$ cat config.mk
export PLATFORM = asap7
export DESIGN_NAME = gray_rx_decoder
export DESIGN_NICKNAME = d
export VERILOG_FILES = /design/src/rtl/gray_pkg.sv /design/src/rtl/gray2bin.sv /design/src/rtl/gray_rx_decoder.sv
export SDC_FILE = /design/constraint.sdc
export NUM_CORES = 1
export LEC_CHECK = 0
export ABC_CLOCK_PERIOD_IN_PS = 490
export BUFFER_PORTS_ARGS = -buffer_cell BUFx3_ASAP7_75t_R
export CAP_MARGIN = 15
export CORE_ASPECT_RATIO = 0.8
export CORE_MARGIN = 3
export CORE_UTILIZATION = 55
export CORNER = BC
export DETAILED_ROUTE_END_ITERATION = 10
export GPL_TIMING_DRIVEN = 1
export MAX_ROUTING_LAYER = M5
export PLACE_DENSITY = 0.79
export REMOVE_ABC_BUFFERS = 1
export SYNTH_ARGS = -nofsm -noshare
export SYNTH_HDL_FRONTEND = slang
export SYNTH_HIERARCHICAL = 1
export SYNTH_MINIMUM_KEEP_SIZE = 0
export SYNTH_SLANG_ARGS = --single-unit
$ cat constraint.sdc
# times in ps, capacitances in fF
create_clock -name clk -period 490 [get_ports clk]
set_clock_uncertainty 20 [all_clocks]
set_input_delay 147 -clock clk [delete_from_list [all_inputs] [get_ports clk]]
set_output_delay 147 -clock clk [all_outputs]
set_load 0.5 [all_outputs]
$ cat src/rtl/gray_pkg.sv
// gray_pkg: shared state encoding and default width for the Gray receive decoder
// Contents: state_t (IDLE/LOCK/TRACK/ERROR) and CBITS_DEF, the default code width.
package gray_pkg;
  typedef enum logic [1:0] {IDLE = 2'd0, LOCK = 2'd1, TRACK = 2'd2, ERROR = 2'd3} state_t;
  localparam int CBITS_DEF = 17;
endpackage

$ cat src/rtl/gray2bin.sv
// gray2bin: combinational Gray-to-binary decode, each bit is the XOR of all Gray bits at or above it
// Ports: g (Gray input, CBITS), b (binary output, CBITS).
module gray2bin
  import gray_pkg::*;
#(
  parameter int CBITS = CBITS_DEF
) (
  input  logic [CBITS-1:0] g,
  output logic [CBITS-1:0] b
);
  for (genvar i = 0; i < CBITS; i++) begin : g_bit
    assign b[i] = ^g[CBITS-1:i];
  end
endmodule

$ cat src/rtl/gray_rx_decoder.sv
// gray_rx_decoder: registers, decodes and step-checks a Gray count stream from an upstream counter
// Ports: clk, rst (async, active-high); gray_in/in_valid sample input; err_clr releases ERROR to LOCK;
//        bin_out/bin_valid decoded result; wrap and step_err pulse with bin_valid; err_cnt saturating
//        illegal-step count; state current FSM encoding.
// Define GRAY_RX_SYNC_EN to add a 2-flop input synchronizer (latency 4 instead of 2).
// err_clr acts on the cycle a sample sits in stage 1, so it "coincides" with that sample's decode.
module gray_rx_decoder
  import gray_pkg::*;
#(
  parameter int CBITS = CBITS_DEF,
  parameter int ERR_W = 8
) (
  input  logic             clk,
  input  logic             rst,
  input  logic [CBITS-1:0] gray_in,
  input  logic             in_valid,
  input  logic             err_clr,
  output logic [CBITS-1:0] bin_out,
  output logic             bin_valid,
  output logic             wrap,
  output logic             step_err,
  output logic [ERR_W-1:0] err_cnt,
  output logic [1:0]       state
);
  logic [CBITS-1:0] g_pre, s1_g, dec;
  logic             v_pre, s1_v, legal, wrap_n, err_n;
  state_t           st, st_n;
`ifdef GRAY_RX_SYNC_EN
  logic [CBITS-1:0] sy_g0, sy_g1;
  logic             sy_v0, sy_v1;
  always_ff @(posedge clk or posedge rst)
    if (rst) begin
      sy_g0 <= '0;
      sy_g1 <= '0;
      sy_v0 <= 1'b0;
      sy_v1 <= 1'b0;
    end else begin
      sy_g0 <= gray_in;
      sy_g1 <= sy_g0;
      sy_v0 <= in_valid;
      sy_v1 <= sy_v0;
    end
  assign g_pre = sy_g1;
  assign v_pre = sy_v1;
`else
  assign g_pre = gray_in;
  assign v_pre = in_valid;
`endif
  gray2bin #(.CBITS(CBITS)) u_g2b (.g(s1_g), .b(dec));
  // bin_out always holds the last decoded sample, so it doubles as the reference value prev
  assign legal = dec == bin_out || dec == bin_out + CBITS'(1);
  always_comb begin
    st_n   = st;
    wrap_n = 1'b0;
    err_n  = 1'b0;
    if (st == ERROR && err_clr) st_n = LOCK;
    else if (s1_v && st == IDLE) st_n = LOCK;
    else if (s1_v && st != ERROR) begin
      st_n   = legal ? TRACK : ERROR;
      err_n  = !legal;
      wrap_n = bin_out == '1 && dec == '0;
    end
  end
  always_ff @(posedge clk or posedge rst)
    if (rst) st <= IDLE;
    else st <= st_n;
  always_ff @(posedge clk or posedge rst)
    if (rst) begin
      s1_g      <= '0;
      s1_v      <= 1'b0;
      bin_out   <= '0;
      bin_valid <= 1'b0;
      wrap      <= 1'b0;
      step_err  <= 1'b0;
      err_cnt   <= '0;
    end else begin
      s1_g      <= g_pre;
      s1_v      <= v_pre;
      bin_out   <= s1_v ? dec : bin_out;
      bin_valid <= s1_v;
      wrap      <= wrap_n;
      step_err  <= err_n;
      if (err_n && err_cnt != '1) err_cnt <= err_cnt + ERR_W'(1);
    end
  assign state = st;
endmodule

$ cat asap7_excerpts/config.mk
# Excerpt of asap7/config.mk
# A value set with ?= is a default, which the design's own settings replace.
export DONT_USE_CELLS          = *x1p*_ASAP7* *xp*_ASAP7*
export DONT_USE_CELLS          += SDF* ICG*
export MIN_ROUTING_LAYER       ?= M2
export MIN_CLK_ROUTING_LAYER   ?= M4
export MAX_ROUTING_LAYER       ?= M7
$ cat asap7_excerpts/tech.lef
# Excerpt of asap7/lef/asap7_tech_1x_201209.lef
LAYER M2
  TYPE ROUTING ;
  DIRECTION HORIZONTAL ;
  WIDTH 0.018 ;
  PITCH 0.045 0.036 ;
END M2
LAYER M3
  TYPE ROUTING ;
  DIRECTION VERTICAL ;
  PITCH 0.036 ;
  WIDTH 0.018 ;
END M3
LAYER M4
  TYPE ROUTING ;
  DIRECTION HORIZONTAL ;
  PITCH 0.048 ;
  WIDTH 0.024 ;
END M4
LAYER M5
  TYPE ROUTING ;
  DIRECTION VERTICAL ;
  PITCH 0.048 ;
  WIDTH 0.024 ;
END M5
LAYER M6
  TYPE ROUTING ;
  DIRECTION HORIZONTAL ;
  PITCH 0.064 ;
  WIDTH 0.032 ;
END M6
LAYER M7
  TYPE ROUTING ;
  DIRECTION VERTICAL ;
  PITCH 0.064 ;
  WIDTH 0.032 ;
  TYPE ROUTING ;
  DIRECTION VERTICAL ;
END M7
# Excerpt of asap7/lef/asap7sc7p5t_28_R_1x_220121a.lef
SITE asap7sc7p5t
  CLASS CORE ;
  SIZE 0.054 BY 0.270 ;
END asap7sc7p5t
$ cat asap7_excerpts/setRC.tcl
# Excerpt of asap7/setRC.tcl
# kohm/um and fF/um, for estimates until the routed wires are extracted.
set_layer_rc -layer M2 -resistance 4.62311E-02 -capacitance 1.84542E-01
set_layer_rc -layer M3 -resistance 3.63251E-02 -capacitance 1.53955E-01
set_layer_rc -layer M4 -resistance 2.03083E-02 -capacitance 1.89434E-01
set_layer_rc -layer M5 -resistance 1.93005E-02 -capacitance 1.71593E-01
set_layer_rc -layer M6 -resistance 1.18619E-02 -capacitance 1.76146E-01
set_layer_rc -layer M7 -resistance 1.25311E-02 -capacitance 1.47030E-01
set_wire_rc -signal -resistance 3.23151E-02 -capacitance 1.73323E-01
set_wire_rc -clock -resistance 5.13971E-02 -capacitance 1.44549E-01
$ cat asap7_excerpts/cells.lib
/* An excerpt, not the whole library; the values are those that the flow read. Cells: for some kinds
   of gate, the type with the most total area after synthesis (run 1). It also covers part of the
   worst setup path after synthesis (run 1). Some of that path's arcs have their delay table, in
   full. Units and nominal conditions, the same in each file, are given once. Everything else is
   left out. */
/* asap7/lib/NLDM/asap7sc7p5t_AO_RVT_FF_nldm_211120.lib.gz */
library (asap7sc7p5t_AO_RVT_FF_nldm_211120) {
  delay_model : table_lookup;
  capacitive_load_unit (1,ff);
  leakage_power_unit : "1pW";
  time_unit : "1ps";
  voltage_unit : "1V";
  nom_temperature : 0;
  nom_voltage : 0.77;
  operating_conditions (PVT_0P77V_0C) {
    process : 1;
    temperature : 0;
    voltage : 0.77;
  }
  cell (AO21x1_ASAP7_75t_R) {
    area : 0.08748;
    leakage_power () {
      value : 82.0151;
    }
    pin (Y) {
      direction : output;
      function : "(A1 * A2) + (B)";
    }
    pin (A1) {
      direction : input;
      capacitance : 0.620008;
    }
    pin (A2) {
      direction : input;
      capacitance : 0.634173;
    }
    pin (B) {
      direction : input;
      capacitance : 0.634463;
    }
  }
}
/* asap7/lib/NLDM/asap7sc7p5t_INVBUF_RVT_FF_nldm_220122.lib.gz */
library (asap7sc7p5t_INVBUF_RVT_FF_nldm_211120) {
  lu_table_template (delay_template_7x7_x1) {
    variable_1 : input_net_transition;
    variable_2 : total_output_net_capacitance;
  }
  cell (INVx1_ASAP7_75t_R) {
    area : 0.04374;
    leakage_power () {
      value : 32.6162;
    }
    pin (Y) {
      direction : output;
      function : "!A";
      timing () {
        related_pin : "A";
        timing_sense : negative_unate;
        timing_type : combinational;
        cell_fall (delay_template_7x7_x1) {
          index_1 ("5, 10, 20, 40, 80, 160, 320");
          index_2 ("0.72, 1.44, 2.88, 5.76, 11.52, 23.04, 46.08");
          values ( \
            "4.69356, 6.37879, 9.72935, 16.3992, 29.7051, 56.2699, 109.458", \
            "5.91043, 7.93671, 11.3697, 17.9746, 31.2557, 57.8164, 110.967", \
            "7.4414, 10.1602, 14.3589, 21.2492, 34.4354, 61.0358, 114.182", \
            "9.35102, 13.0167, 18.6943, 27.2499, 40.9069, 67.4718, 120.526", \
            "11.6061, 16.525, 24.021, 35.6269, 53.035, 80.1167, 133.667", \
            "14.0438, 20.6049, 30.6629, 45.8437, 69.4384, 104.651, 159.314", \
            "15.9662, 24.7547, 38.2493, 58.9832, 90.5531, 137.12, 207.424" \
          );
        }
      }
    }
    pin (A) {
      direction : input;
      capacitance : 0.683716;
    }
  }
}
/* asap7/lib/NLDM/asap7sc7p5t_SIMPLE_RVT_FF_nldm_211120.lib.gz */
library (asap7sc7p5t_SIMPLE_RVT_FF_nldm_250407) {
  lu_table_template (delay_template_7x7) {
    variable_1 : input_net_transition;
    variable_2 : total_output_net_capacitance;
  }
  cell (OR4x1_ASAP7_75t_R) {
    area : 0.10206;
    cell_leakage_power : 68.2901;
    leakage_power () {
      value : 68.2901;
    }
    pin (Y) {
      direction : output;
      function : "(A) + (B) + (C) + (D)";
    }
    pin (A) {
      direction : input;
      capacitance : 0.65693;
    }
    pin (B) {
      direction : input;
      capacitance : 0.613645;
    }
    pin (C) {
      direction : input;
      capacitance : 0.612334;
    }
    pin (D) {
      direction : input;
      capacitance : 0.630443;
    }
  }
  cell (OR5x1_ASAP7_75t_R) {
    area : 0.11664;
    pin (Y) {
      direction : output;
      function : "(A) + (B) + (C) + (D) + (E)";
      timing () {
        related_pin : "E";
        timing_sense : positive_unate;
        timing_type : combinational;
        cell_fall (delay_template_7x7) {
          index_1 ("5, 10, 20, 40, 80, 160, 320");
          index_2 ("0.72, 1.44, 2.88, 5.76, 11.52, 23.04, 46.08");
          values ( \
            "31.5083, 34.6834, 39.835, 48.3359, 63.0679, 90.3514, 143.77", \
            "32.3439, 35.5111, 40.6736, 49.1681, 63.9006, 91.1815, 144.6", \
            "33.7983, 36.968, 42.1233, 50.6051, 65.3382, 92.6386, 146.06", \
            "36.176, 39.3605, 44.5211, 53.0345, 67.7755, 95.0875, 148.482", \
            "39.1863, 42.4702, 47.7857, 56.4203, 71.3412, 98.781, 152.188", \
            "43.464, 46.8916, 52.3713, 61.2829, 76.4368, 104.05, 157.606", \
            "50.9656, 54.6716, 60.5459, 69.905, 85.5438, 113.487, 167.243" \
          );
        }
      }
    }
    pin (A) {
      direction : input;
      capacitance : 0.56734;
    }
    pin (B) {
      direction : input;
      capacitance : 0.522478;
    }
    pin (C) {
      direction : input;
      capacitance : 0.520474;
    }
    pin (D) {
      direction : input;
      capacitance : 0.52088;
    }
    pin (E) {
      direction : input;
      capacitance : 0.561649;
    }
  }
  cell (XNOR2x2_ASAP7_75t_R) {
    area : 0.16038;
    cell_leakage_power : 154.365;
    leakage_power () {
      value : 154.365;
    }
    pin (Y) {
      direction : output;
      function : "(A * B) + (!A * !B)";
    }
    pin (A) {
      direction : input;
      capacitance : 1.08224;
    }
    pin (B) {
      direction : input;
      capacitance : 1.01434;
    }
  }
  cell (XOR2x2_ASAP7_75t_R) {
    area : 0.16038;
    pin (Y) {
      direction : output;
      function : "(A * !B) + (!A * B)";
      timing () {
        related_pin : "A";
        timing_sense : non_unate;
        timing_type : combinational;
        cell_rise (delay_template_7x7) {
          index_1 ("5, 10, 20, 40, 80, 160, 320");
          index_2 ("1.44, 2.88, 5.76, 11.52, 23.04, 46.08, 92.16");
          values ( \
            "23.4709, 26.0977, 30.5693, 38.6187, 54.0005, 84.4399, 145.205", \
            "24.9618, 27.5928, 32.0635, 40.1134, 55.4939, 85.9426, 146.701", \
            "27.5547, 30.1879, 34.6614, 42.7134, 58.1006, 88.5449, 149.304", \
            "31.3886, 34.001, 38.463, 46.5056, 61.9142, 92.3565, 153.093", \
            "37.0121, 39.6316, 44.0942, 52.1406, 67.5065, 97.9539, 158.701", \
            "45.4209, 48.0438, 52.5235, 60.5976, 75.9754, 106.402, 167.142", \
            "58.165, 60.816, 65.3113, 73.4073, 88.825, 119.302, 180.009" \
          );
        }
      }
    }
    pin (A) {
      direction : input;
      capacitance : 0.995826;
    }
    pin (B) {
      direction : input;
      capacitance : 1.08174;
    }
  }
}
/* asap7/lib/NLDM/asap7sc7p5t_SEQ_RVT_FF_nldm_220123.lib */
library (asap7sc7p5t_SEQ_RVT_FF_nldm_220123) {
  cell (DFFASRHQNx1_ASAP7_75t_R) {
    area : 0.37908;
    leakage_power () {
      value : 190.671;
    }
    pin (QN) {
      direction : output;
      function : "IQN";
    }
    pin (CLK) {
      direction : input;
      capacitance : 0.503152;
    }
    pin (D) {
      direction : input;
      capacitance : 0.623429;
    }
    pin (RESETN) {
      direction : input;
      capacitance : 0.802909;
    }
    pin (SETN) {
      direction : input;
      capacitance : 1.16446;
    }
    ff (IQN,IQNN) {
      clear : "!SETN";
      clocked_on : "CLK";
      next_state : "!D";
      preset : "!RESETN";
    }
  }
}
* Cells and area after synthesis (run 1), for the excerpt's cell types
** Cells by type
- DFFASRHQNx1 :: count 48, total area 18.196 µm²
- XNOR2x2 :: count 37, total area 5.934 µm²
- XOR2x2 :: count 19, total area 3.047 µm²
- INVx1 :: count 55, total area 2.406 µm²
- OR4x1 :: count 18, total area 1.837 µm²
- AO21x1 :: count 19, total area 1.662 µm²
- OR5x1 :: count 6, total area 0.700 µm²
- types not in the excerpt (25) :: count 95, total area 10.279 µm²
- total :: count 297, total area 44.061 µm²

* Cell delays on the worst setup path before layout (run 1)
Ideal clock, no wire load.
** Start of the path
- Path kind :: reg-to-reg
- Clock arrival at the launching flip-flop :: 0.0 ps
** Arcs
- DFFASRHQNx1 :: arc CLK to QN, edges rise to fall, input slew 0.0 ps, load capacitance 0.68 fF, arc delay 34.8 ps, arrival at the output 34.8 ps
- INVx1 :: arc A to Y, edges fall to rise, input slew 14.1 ps, load capacitance 2.16 fF, arc delay 12.0 ps, arrival at the output 46.8 ps
- XOR2x2 :: arc B to Y, edges rise to rise, input slew 16.2 ps, load capacitance 1.68 fF, arc delay 27.7 ps, arrival at the output 74.4 ps
- XNOR2x1 :: arc B to Y, edges rise to rise, input slew 9.8 ps, load capacitance 1.01 fF, arc delay 15.8 ps, arrival at the output 90.2 ps
- XNOR2x2 :: arc B to Y, edges rise to rise, input slew 13.5 ps, load capacitance 7.66 fF, arc delay 31.6 ps, arrival at the output 121.8 ps
- XNOR2x2 :: arc A to Y, edges rise to fall, input slew 26.8 ps, load capacitance 8.28 fF, arc delay 39.4 ps, arrival at the output 161.2 ps
- INVx5 :: arc A to Y, edges fall to rise, input slew 25.2 ps, load capacitance 5.44 fF, arc delay 10.9 ps, arrival at the output 172.1 ps
- XNOR2x1 :: arc A to Y, edges rise to rise, input slew 13.1 ps, load capacitance 2.21 fF, arc delay 19.2 ps, arrival at the output 191.3 ps
- XOR2x2 :: arc A to Y, edges rise to rise, input slew 19.6 ps, load capacitance 2.33 fF, arc delay 29.1 ps, arrival at the output 220.4 ps
- AND4x1 :: arc B to Y, edges rise to rise, input slew 11.6 ps, load capacitance 0.68 fF, arc delay 21.4 ps, arrival at the output 241.8 ps
- INVx1 :: arc A to Y, edges rise to fall, input slew 10.2 ps, load capacitance 0.56 fF, arc delay 5.5 ps, arrival at the output 247.3 ps
- OR5x1 :: arc E to Y, edges fall to fall, input slew 5.9 ps, load capacitance 0.63 fF, arc delay 31.3 ps, arrival at the output 278.6 ps
- OR4x2 :: arc D to Y, edges fall to fall, input slew 10.8 ps, load capacitance 4.97 fF, arc delay 39.6 ps, arrival at the output 318.2 ps
- AND4x1 :: arc D to Y, edges fall to fall, input slew 21.3 ps, load capacitance 1.70 fF, arc delay 19.6 ps, arrival at the output 337.8 ps
- AND4x1 :: arc D to Y, edges fall to fall, input slew 11.1 ps, load capacitance 1.24 fF, arc delay 15.4 ps, arrival at the output 353.3 ps
- AOI21x1 :: arc B to Y, edges fall to rise, input slew 9.0 ps, load capacitance 0.62 fF, arc delay 8.5 ps, arrival at the output 361.8 ps
** At the end point
- Arrival time :: 361.8 ps
- Data required time :: 454.9 ps
- Slack :: 93.1 ps

==> impl_metrics.tcl, run 1 <==
set metrics [dict create \
    critPathLaunchType "flip-flop" \
    gp_congestion 0.6622 \
    synthToLayoutAreaGrowth_pct 18.13 \
    finalCritPeriodShare_pct 86.49 \
    max_clock_freq_ghz 2.359 \
    ir_worst_vdd_v 0.004271 \
    grt_max_degree 27 \
    placementRows 28 \
    ff2ff_setup_slack_ps 66 \
    grt_overflow_total 0 \
    worst_slew_pin_slew_ps 142.8 \
    yosys.area.top_type_share_pct 41.30 \
    outcome "finished, final reports clean" \
    slew_headroom_pct 55.37 \
    worstPathRequired_ps 498 \
    ys_types 32 \
    fin_tns_setup_ps 0 \
    cts_tree "built" \
    yosysWarningCount 33 \
    report.final.slew_viol_count 0 \
    worstHoldPathCells 1 \
    ys_seq_elements 48 \
    viasPerCell 6.287 \
    grt_pass1_vias 2596 \
    avgSynthCellArea_um2 0.1484 \
    synth_top_cell_by_area "DFFASRHQNx1" \
    nets 413 \
    clock-sinks 48 \
    hp-start "err_cnt[1]" \
    initialDrtViolationCount 106 \
    io_pins 51 \
    cts_hold_buffers 0 \
    clkLatencyLatePin_ps 42 \
    min_path_type "reg -> reg" \
    num_vias 2823 \
    syn_area_um2 44.06 \
    maxCapViolations 0 \
    r2r_cells 15 \
    die_y_um 14.01 \
    cts_resized 0 \
    die_w_um 16.01 \
    drive_above_1_share_pct 38.17 \
    hold_path_end "err_cnt[1]" \
    io_buffers 50 \
    fin_area_um2 52.05 \
    power_leakage_nw 29.16 \
    mostFrequentLayoutCells "55 x INVx1, 51 x BUFx3, 48 x DFFASRHQNx1, 48 x TIEHIx1, 37 x XNOR2x2" \
    synth_seq_area_share_pct 41.30 \
    finalSetupViolCount 0 \
    wl_per_cell_um 1.940 \
    rsz0062_at_grt "false" \
    clockBufferDepth 2 \
    rr_startpoint "s1_g[13]" \
    p_per_area_nw_per_um2 13720 \
    drc 0 \
    crit_type "reg -> reg" \
    clk_pin_slew_ps 33 \
    synth_area_leaders "DFFASRHQNx1 41%, XNOR2x2 13%, XOR2x2 6.9%" \
    final_common_cell "INVx1" \
    cp.arrival_ps 432 \
    routed_wl_um 871 \
    numCtsBuffers 5 \
    worstSetupEndpointType "flip-flop" \
    postPlaceCellArea_um2 51.18 \
    drt_first_pass_iters 4 \
    synthCells 297 \
    core_um2 75.12 \
    crit_path_max_fanout 8 \
    ant_nets 0 \
    dp_hpwl_um 711 \
    start_util_pct 58.66 \
    r2r_end "err_cnt[6]" \
    cts_max_level 2 \
    finalHoldViolCount 0 \
    finalCriticalPeriod_ps 423.8 \
    grt_pass1_wl_um 1364 \
    cts_setup_buffers 0 \
    grtUsageTotal_pct 6.051 \
    ctsRootBufferMaster "BUFx2" \
    dieArea_um2 224.2 \
    startpoint "s1_g[13]" \
    n_antenna_cell 0 \
]
-- stage by stage --
stage | hold WS, ps | power, mW | utilization, % | worst slack, ps | cells
floorplan | 19.94 | 0.5481 | - | 92.88 | 334
global placement | 21.42 | 0.6282 | 68.13 | 79.38 | 441
detailed placement | 21.91 | 0.6314 | 68.13 | 74.49 | 441
CTS | 22.07 | 0.7176 | 69.29 | 68.05 | 449
global route | 23.18 | 0.7403 | 69.29 | 54.41 | 449
finish | 21.97 | 0.7143 | 69.29 | 66.18 | 449
-- worst max path at each step --
stage / endpoint / slack, ps / depth (start not counted)
after global placement: err_cnt[4] / 79 / 15
after floorplan: err_cnt[6] / 93 / 15
after CTS: err_cnt[6] / 68 / 15
after global routing: err_cnt[6] / 54 / 15
after detailed placement: err_cnt[4] / 74 / 15
final: err_cnt[6] / 66 / 15
-- per-layer routing --
layer / global-route usage, % / wire length [µm]
M2: 9.738 / 305
M3: 9.413 / 418
M4: 2.722 / 132
M5: 0.6780 / 15
M6: - / 0
M7: - / 0
-- where the power goes --
part	switching (mW)	internal (mW)	total (mW)
Combinational	0.165	0.246	0.411
Clock	0.0495	0.0390	0.0885
Sequential	0.0491	0.166	0.215
-- synthesized netlist by cell type (all sizes together) --
cell and number:
TIEHI 1, OA22 1, AO221 1, OR3 12
OAI21 2, NAND2 7, NOR3 2, OR5 6
AOI21 1, XNOR2 50, AND3 8, XOR2 19
BUF 10, OR4 19, AND2 19, NOR2 3
DFFASRHQN 48, AO21 19, AND4 6, OR2 2
INV 57, OA21 4
-- layout make-up --
| cell class | count | area (µm²) |
|---|---|---|
| Timing Repair Buffer | 51 | 4.461 |
| Multi-Input combinational cell | 181 | 22.19 |
| Clock buffer | 7 | 0.7727 |
| Sequential cell | 48 | 18.20 |
| Clock inverter | 1 | 0.1021 |
| Tie cell | 48 | 2.100 |
| Inverter | 57 | 2.595 |
| Fill cell | 413 | 23.07 |
| Tap cell | 56 | 1.633 |
-- state kept, by name, summed over array words and instances (netlist names) --
| name | count |
|---|---|
| bin_valid | 1 |
| step_err | 1 |
| state | 2 |
| bin_out | 17 |
| s1_g | 17 |
| wrap | 1 |
| s1_v | 1 |
| err_cnt | 8 |
-- kinds of logic (layout without fill, tap and decap cells) --
| logic type | count (synthesis) | count (layout) | share of synthesized area [%] |
|---|---|---|---|
| compound gates | 28 | 28 | 6.155 |
| xor+xnor | 69 | 69 | 25.55 |
| buf+inv | 67 | 116 | 8.240 |
| flops | 48 | 48 | 41.30 |
| other cells | 1 | 48 | 0.09927 |
| simple gates | 84 | 84 | 18.66 |
-- worst max-delay path, stage by stage, from the launching register on --
cell and delay [ps]:
DFFASRHQNx1 45, INVx1 13, XOR2x2 27, XNOR2x1 16, XNOR2x2 32, XNOR2x2 40
INVx5 12, XNOR2x1 21, XOR2x2 30, AND4x1 23, INVx1 6, OR5x1 32
OR4x2 42, AND4x1 21, AND4x1 16, AOI21x1 9
(Power assumes the default switching activity.)
==> inputs of run 2 (changes only) <==
ABC_AREA = 1   (was not set)
PLACE_DENSITY = 0.77   (was 0.79)
==> impl_metrics.tcl, run 2 <==
set metrics [dict create \
    outcome "finished, final reports clean" \
    synthCells 469 \
    min_path_type "reg -> reg" \
    cp.arrival_ps 418 \
    ff2ff_setup_slack_ps 85 \
    cts_resized 0 \
    grt_pass1_wl_um 1846 \
    ir_worst_vdd_v 0.002828 \
    slew_headroom_pct 51.24 \
    finalCriticalPeriod_ps 405.0 \
    crit_chain "INVx1, XOR2x2, XOR2x2, NOR2x1, OAI21x1, INVx1, OAI21x1, NAND2x1, XOR2x2, INVx1, OR4x1, NOR2x1, AND3x1, AOI21x1, NAND3x2, NOR2x1, NOR2x2" \
    synth_area_leaders "DFFASRHQNx1 30%, XOR2x2 16%, NOR2x1 12%" \
    drive_above_1_share_pct 28.85 \
    synth_common_cells "85 x INVx1, 80 x NOR2x1, 62 x XOR2x2" \
    cts_max_level 2 \
    hold_path_end "state[0]" \
    dp_hpwl_um 993.4 \
    dieArea_um2 273.3 \
    finalHoldViolCount 0 \
    syn_area_um2 60.73 \
    cpPeakStageDelay_ps 41 \
    worstPathRequired_ps 503 \
    initialDrtViolationCount 74 \
    placementRows 33 \
    viasPerCell 6.146 \
    finalCritPeriodShare_pct 82.66 \
    worstSetupEndpointType "flip-flop" \
    drc 0 \
    rsz0062_at_grt "false" \
    ys_types 28 \
    gp_congestion 0.5973 \
    io_buffers 50 \
    grtUsageTotal_pct 6.677 \
    crit_path_max_fanout 8 \
    maxCapViolations 0 \
    grt_max_degree 37 \
    yosys.area.top_type_share_pct 29.96 \
    ctsRootBufferMaster "BUFx4" \
    synth.most_common_cell "INVx1" \
    drt_first_pass_iters 4 \
    synth_seq_area_share_pct 29.96 \
    die_y_um 15.40 \
    p_per_area_nw_per_um2 12570 \
    routed_wl_um 1159 \
    max_clock_freq_ghz 2.469 \
    power_leakage_nw 38.80 \
    final_common_cell "INVx1" \
    r2r_cells 17 \
    place_ws_ps 87.69 \
    top_regs "bin_out (17), s1_g (17), err_cnt (8)" \
    num_vias 3878 \
    async_flop_share_pct 100.0 \
    critPathLaunchType "flip-flop" \
    ant_nets 0 \
    report.final.slew_viol_count 0 \
    io_pins 51 \
    worstHoldPathCells 1 \
    worst_slew_pin_slew_ps 156.0 \
    core_um2 104.4 \
    cts_tree "built" \
    cts_setup_buffers 0 \
    n_antenna_cell 0 \
    ys_seq_elements 48 \
    crit_type "reg -> reg" \
    die_w_um 17.75 \
    r2r_end "err_cnt[1]" \
    avgSynthCellArea_um2 0.1295 \
    synth_top_cell_by_area "DFFASRHQNx1" \
    wl_per_cell_um 1.837 \
    clkLatencyLatePin_ps 44 \
    rr_startpoint "s1_g[16]" \
    fin_tns_setup_ps 0 \
    mostFrequentLayoutCells "85 x INVx1, 80 x NOR2x1, 62 x XOR2x2, 52 x NAND2x1, 52 x BUFx3" \
    clock-sinks 48 \
    start_util_pct 58.16 \
    clk_pin_slew_ps 22 \
    critical_path.slowest_cell "DFFASRHQNx1" \
    clockBufferDepth 2 \
    hp-start "s1_v" \
    finalSetupViolCount 0 \
    grt_overflow_total 0 \
    synthToLayoutAreaGrowth_pct 13.78 \
    numCtsBuffers 5 \
    yosysWarningCount 33 \
    ys.flop_type "DFFASRHQNx1" \
    grt_pass1_vias 3662 \
    cts_hold_buffers 0 \
    nets 585 \
    fin_ws_ps 84.99 \
]
run 2: routing by layer:
metal  GRT usage, %  wire (µm)  vias up  share of wire, %
M4            2.207        102       42               8.8
M2            10.69        433     2129                37
M6                -          0        0                 0
M7                -          0        -                 0
M3            10.92        597      167                52
M1                -          -     1540                 -
M5           0.9086         25        0               2.2
run 2: through the flow:
stage / std cells / hold slack (ps) / utilization, % / area, µm² / power [mW]
after floorplan: 505 / 18.32 / - / 61.76 / 0.6942
after global placement: 623 / 20.87 / 65.35 / 68.23 / 0.7813
after detailed placement: 623 / 19.77 / 65.35 / 68.23 / 0.7869
after CTS: 631 / 19.98 / 66.18 / 69.09 / 0.8724
after global routing: 631 / 20.76 / 66.18 / 69.09 / 0.9013
final: 631 / 20.47 / 66.18 / 69.09 / 0.8686
run 2: critical path, delay by kind of cell, from the launching register on:
family          cells  cell delay, ps
compound gates      3              43
xor+xnor            3             104
buf+inv             3              43
flops               1              41
simple gates        8             134
run 2: cell families after synthesis:
kind of cell           Yosys count  share of synthesized area [%]
AO/OA/AOI/OAI                   56                          9.892
XOR/XNOR                        79                          20.94
buffers and inverters          101                          8.283
flip-flops                      48                          29.96
other                            1                        0.07203
AND/OR/NAND/NOR                184                          30.85
run 2: worst max path at each step:
| stage | from | to | slack, ps | cells after the start |
|---|---|---|---|---|
| floorplan | s1_g[16] | err_cnt[1] | 114 | 17 |
| global placement | s1_g[16] | err_cnt[1] | 93 | 17 |
| detailed placement | s1_g[16] | err_cnt[1] | 88 | 17 |
| CTS | s1_g[16] | err_cnt[1] | 86 | 17 |
| global route | s1_g[16] | err_cnt[3] | 68 | 17 |
| finish | s1_g[16] | err_cnt[1] | 85 | 17 |
run 2: layout make-up:
| type | instances | area [µm²] |
|---|---|---|
| flip-flops and latches | 48 | 18.20 |
| clock inverters | 2 | 0.1750 |
| inverters | 90 | 4.010 |
| repair buffers | 52 | 4.549 |
| fillers | 578 | 35.31 |
| multi-input cells | 319 | 37.46 |
| tie cells | 48 | 2.100 |
| clock buffers | 6 | 0.6853 |
| well taps | 66 | 1.925 |
run 2: where the power goes:
group / internal [mW] / switching (mW) / total [mW]
clock network: 0.0364 / 0.0506 / 0.0870
registers: 0.166 / 0.0469 / 0.213
logic: 0.279 / 0.290 / 0.569
==> inputs of run 3 (changes only) <==
ABC_CLOCK_PERIOD_IN_PS = 410   (was 490)
clock period = 410 ps   (was 490 ps; I/O delays follow)
==> impl_metrics.tcl, run 3 (same netlist as run 2, synthesis figures left out) <==
set metrics [dict create \
    finalHoldViolCount 0 \
    fin_area_um2 70.04 \
    finalCriticalPeriod_ps 401.4 \
    p_switching_mw 0.4665 \
    grt_pass1_wl_um 1833 \
    routed_wl_um 1171 \
    grt_pass1_vias 3599 \
    rsz0062_at_grt "true" \
    report.final.slew_viol_count 0 \
    dp_hpwl_um 985.5 \
    crit_path_max_fanout 7 \
    fillers 597 \
    cp.arrival_ps 414 \
    clock-sinks 48 \
    gp_congestion 0.5995 \
    mostFrequentLayoutCells "82 x INVx1, 77 x NOR2x1, 62 x XOR2x2, 60 x BUFx3, 51 x NAND2x1" \
    worst_slew_pin_slew_ps 107.3 \
    num_vias 3840 \
    die_y_um 15.40 \
    cts_tree "built" \
    die_w_um 17.75 \
    maxCapViolations 0 \
    grtUsageTotal_pct 6.627 \
    fin_cells 638 \
    finalSetupViolCount 0 \
    worstPathRequired_ps 423 \
    clk_pin_slew_ps 23 \
    ctsRootBufferMaster "BUFx4" \
    crit_type "reg -> reg" \
    min_path_type "reg -> reg" \
    ant_nets 0 \
    clockBufferDepth 2 \
    viasPerCell 6.019 \
    internal-power_mw 0.5861 \
    power_leakage_nw 39.64 \
    core_um2 104.4 \
    outcome "finished, final reports clean" \
    postPlaceCellArea_um2 68.23 \
    cts_max_level 2 \
    seqCellArea_um2 18.20 \
    critPathLaunchType "flip-flop" \
    power_frac_seq_pct 24.1 \
    multiInputGateArea_um2 37.69 \
    placementRows 33 \
    start_util_pct 58.16 \
    dieArea_um2 273.3 \
    io_buffers 50 \
    grt_overflow_total 0 \
    worstSetupEndpointType "flip-flop" \
    initialDrtViolationCount 133 \
    top_regs "bin_out (17), s1_g (17), err_cnt (8)" \
    power.share.clock_pct 10.0 \
    slew_headroom_pct 66.46 \
    ir_worst_vdd_v 0.003473 \
    combPwrFrac_pct 65.9 \
    drc 0 \
    clkLatencyLatePin_ps 44 \
    sw_frac_of_total_pct 44.32 \
    io_pins 51 \
    final_common_cell "INVx1" \
    p_per_area_nw_per_um2 15030 \
    hold_ws_ps 20.66 \
    nets 593 \
    cts_hold_buffers 0 \
    n_antenna_cell 0 \
    dp.cells 623 \
    grt_max_degree 49 \
    finalCritPeriodShare_pct 97.89 \
    drt_first_pass_iters 4 \
    drive_above_1_share_pct 30.94 \
    max_clock_freq_ghz 2.492 \
    wl_per_cell_um 1.835 \
    synthToLayoutAreaGrowth_pct 15.34 \
    numCtsBuffers 5 \
]
## run 3: cell types whose count changed in the layout (fill, tap and decap cells not counted), sizes merged
cell	before	now
INV	92	91
BUF	58	66
## run 3: through the flow
stage | power [mW] | utilization [%] | setup TNS (ps) | setup WS (ps)
after global placement | 0.9342 | 65.35 | 0 | 13.11
after floorplan | 0.8297 | - | 0 | 33.83
after detailed placement | 0.9406 | 65.35 | 0 | 7.466
after global routing | 1.092 | 67.09 | -0.9542 | -0.9542
after CTS | 1.044 | 66.15 | 0 | 4.712
final | 1.053 | 67.09 | 0 | 8.642
## run 3: worst max-delay path: stages, from the launching register on
cell and delay (ps):
DFFASRHQNx1 45, INVx2 10, XOR2x2 31, XOR2x2 39, XOR2x2 38, NOR2x1 11, OAI21x1 11, NAND2x1 12
XOR2x2 30, INVx1 7, OR4x1 28, NOR2x1 10, AND3x1 21, AOI21x1 11, NAND3x2 28, NOR2x1 21
NOR2x2 8
## run 3: final timing paths
| path | from | endpoint | slack (ps) | cells past startpoint |
|---|---|---|---|---|
| hold / removal | s1_v | state[0] | 21 | 1 |
| setup reg to reg | s1_g[16] | err_cnt[1] | 9 | 16 |
| hold reg to reg | s1_v | state[0] | 21 | 1 |
| max in group asynchronous | rst | bin_out[6] | 256 | 3 |
| min in group asynchronous | rst | err_cnt[0] | 87 | 3 |
| setup / recovery | s1_g[16] | err_cnt[1] | 9 | 16 |
## run 3: routing by layer
layer | global-route usage, % | up-vias | wire [µm]
M7 | - | - | 0
M5 | 0.8365 | 0 | 23
M4 | 2.235 | 39 | 119
M6 | - | 0 | 0
M2 | 10.50 | 2080 | 415
M1 | - | 1555 | -
M3 | 10.96 | 166 | 613
## run 3: timing repair
action | CTS | global route
endpoints found under the setup margin | 0 | 7
resized for setup | 0 | 7
setup buffers | 0 | 8
## run 3: cell type report
cell class | count | area share [%]
Tie cell | 48 | 2.998
Sequential cell | 48 | 25.98
Timing Repair Buffer | 60 | 7.494
Tap cell | 66 | 2.748
Inverter | 90 | 5.787
Clock inverter | 1 | 0.1249
Clock buffer | 6 | 1.062
Multi-Input combinational cell | 319 | 53.81
## run 3: power by group through the flow
stage / sequential [mW] / combinational (mW) / clock (mW)
floorplan: 0.251 / 0.578 / 0
global placement: 0.258 / 0.677 / 0
detailed placement: 0.258 / 0.682 / 0
CTS: 0.254 / 0.683 / 0.107
global route: 0.257 / 0.724 / 0.112
finish: 0.254 / 0.694 / 0.105
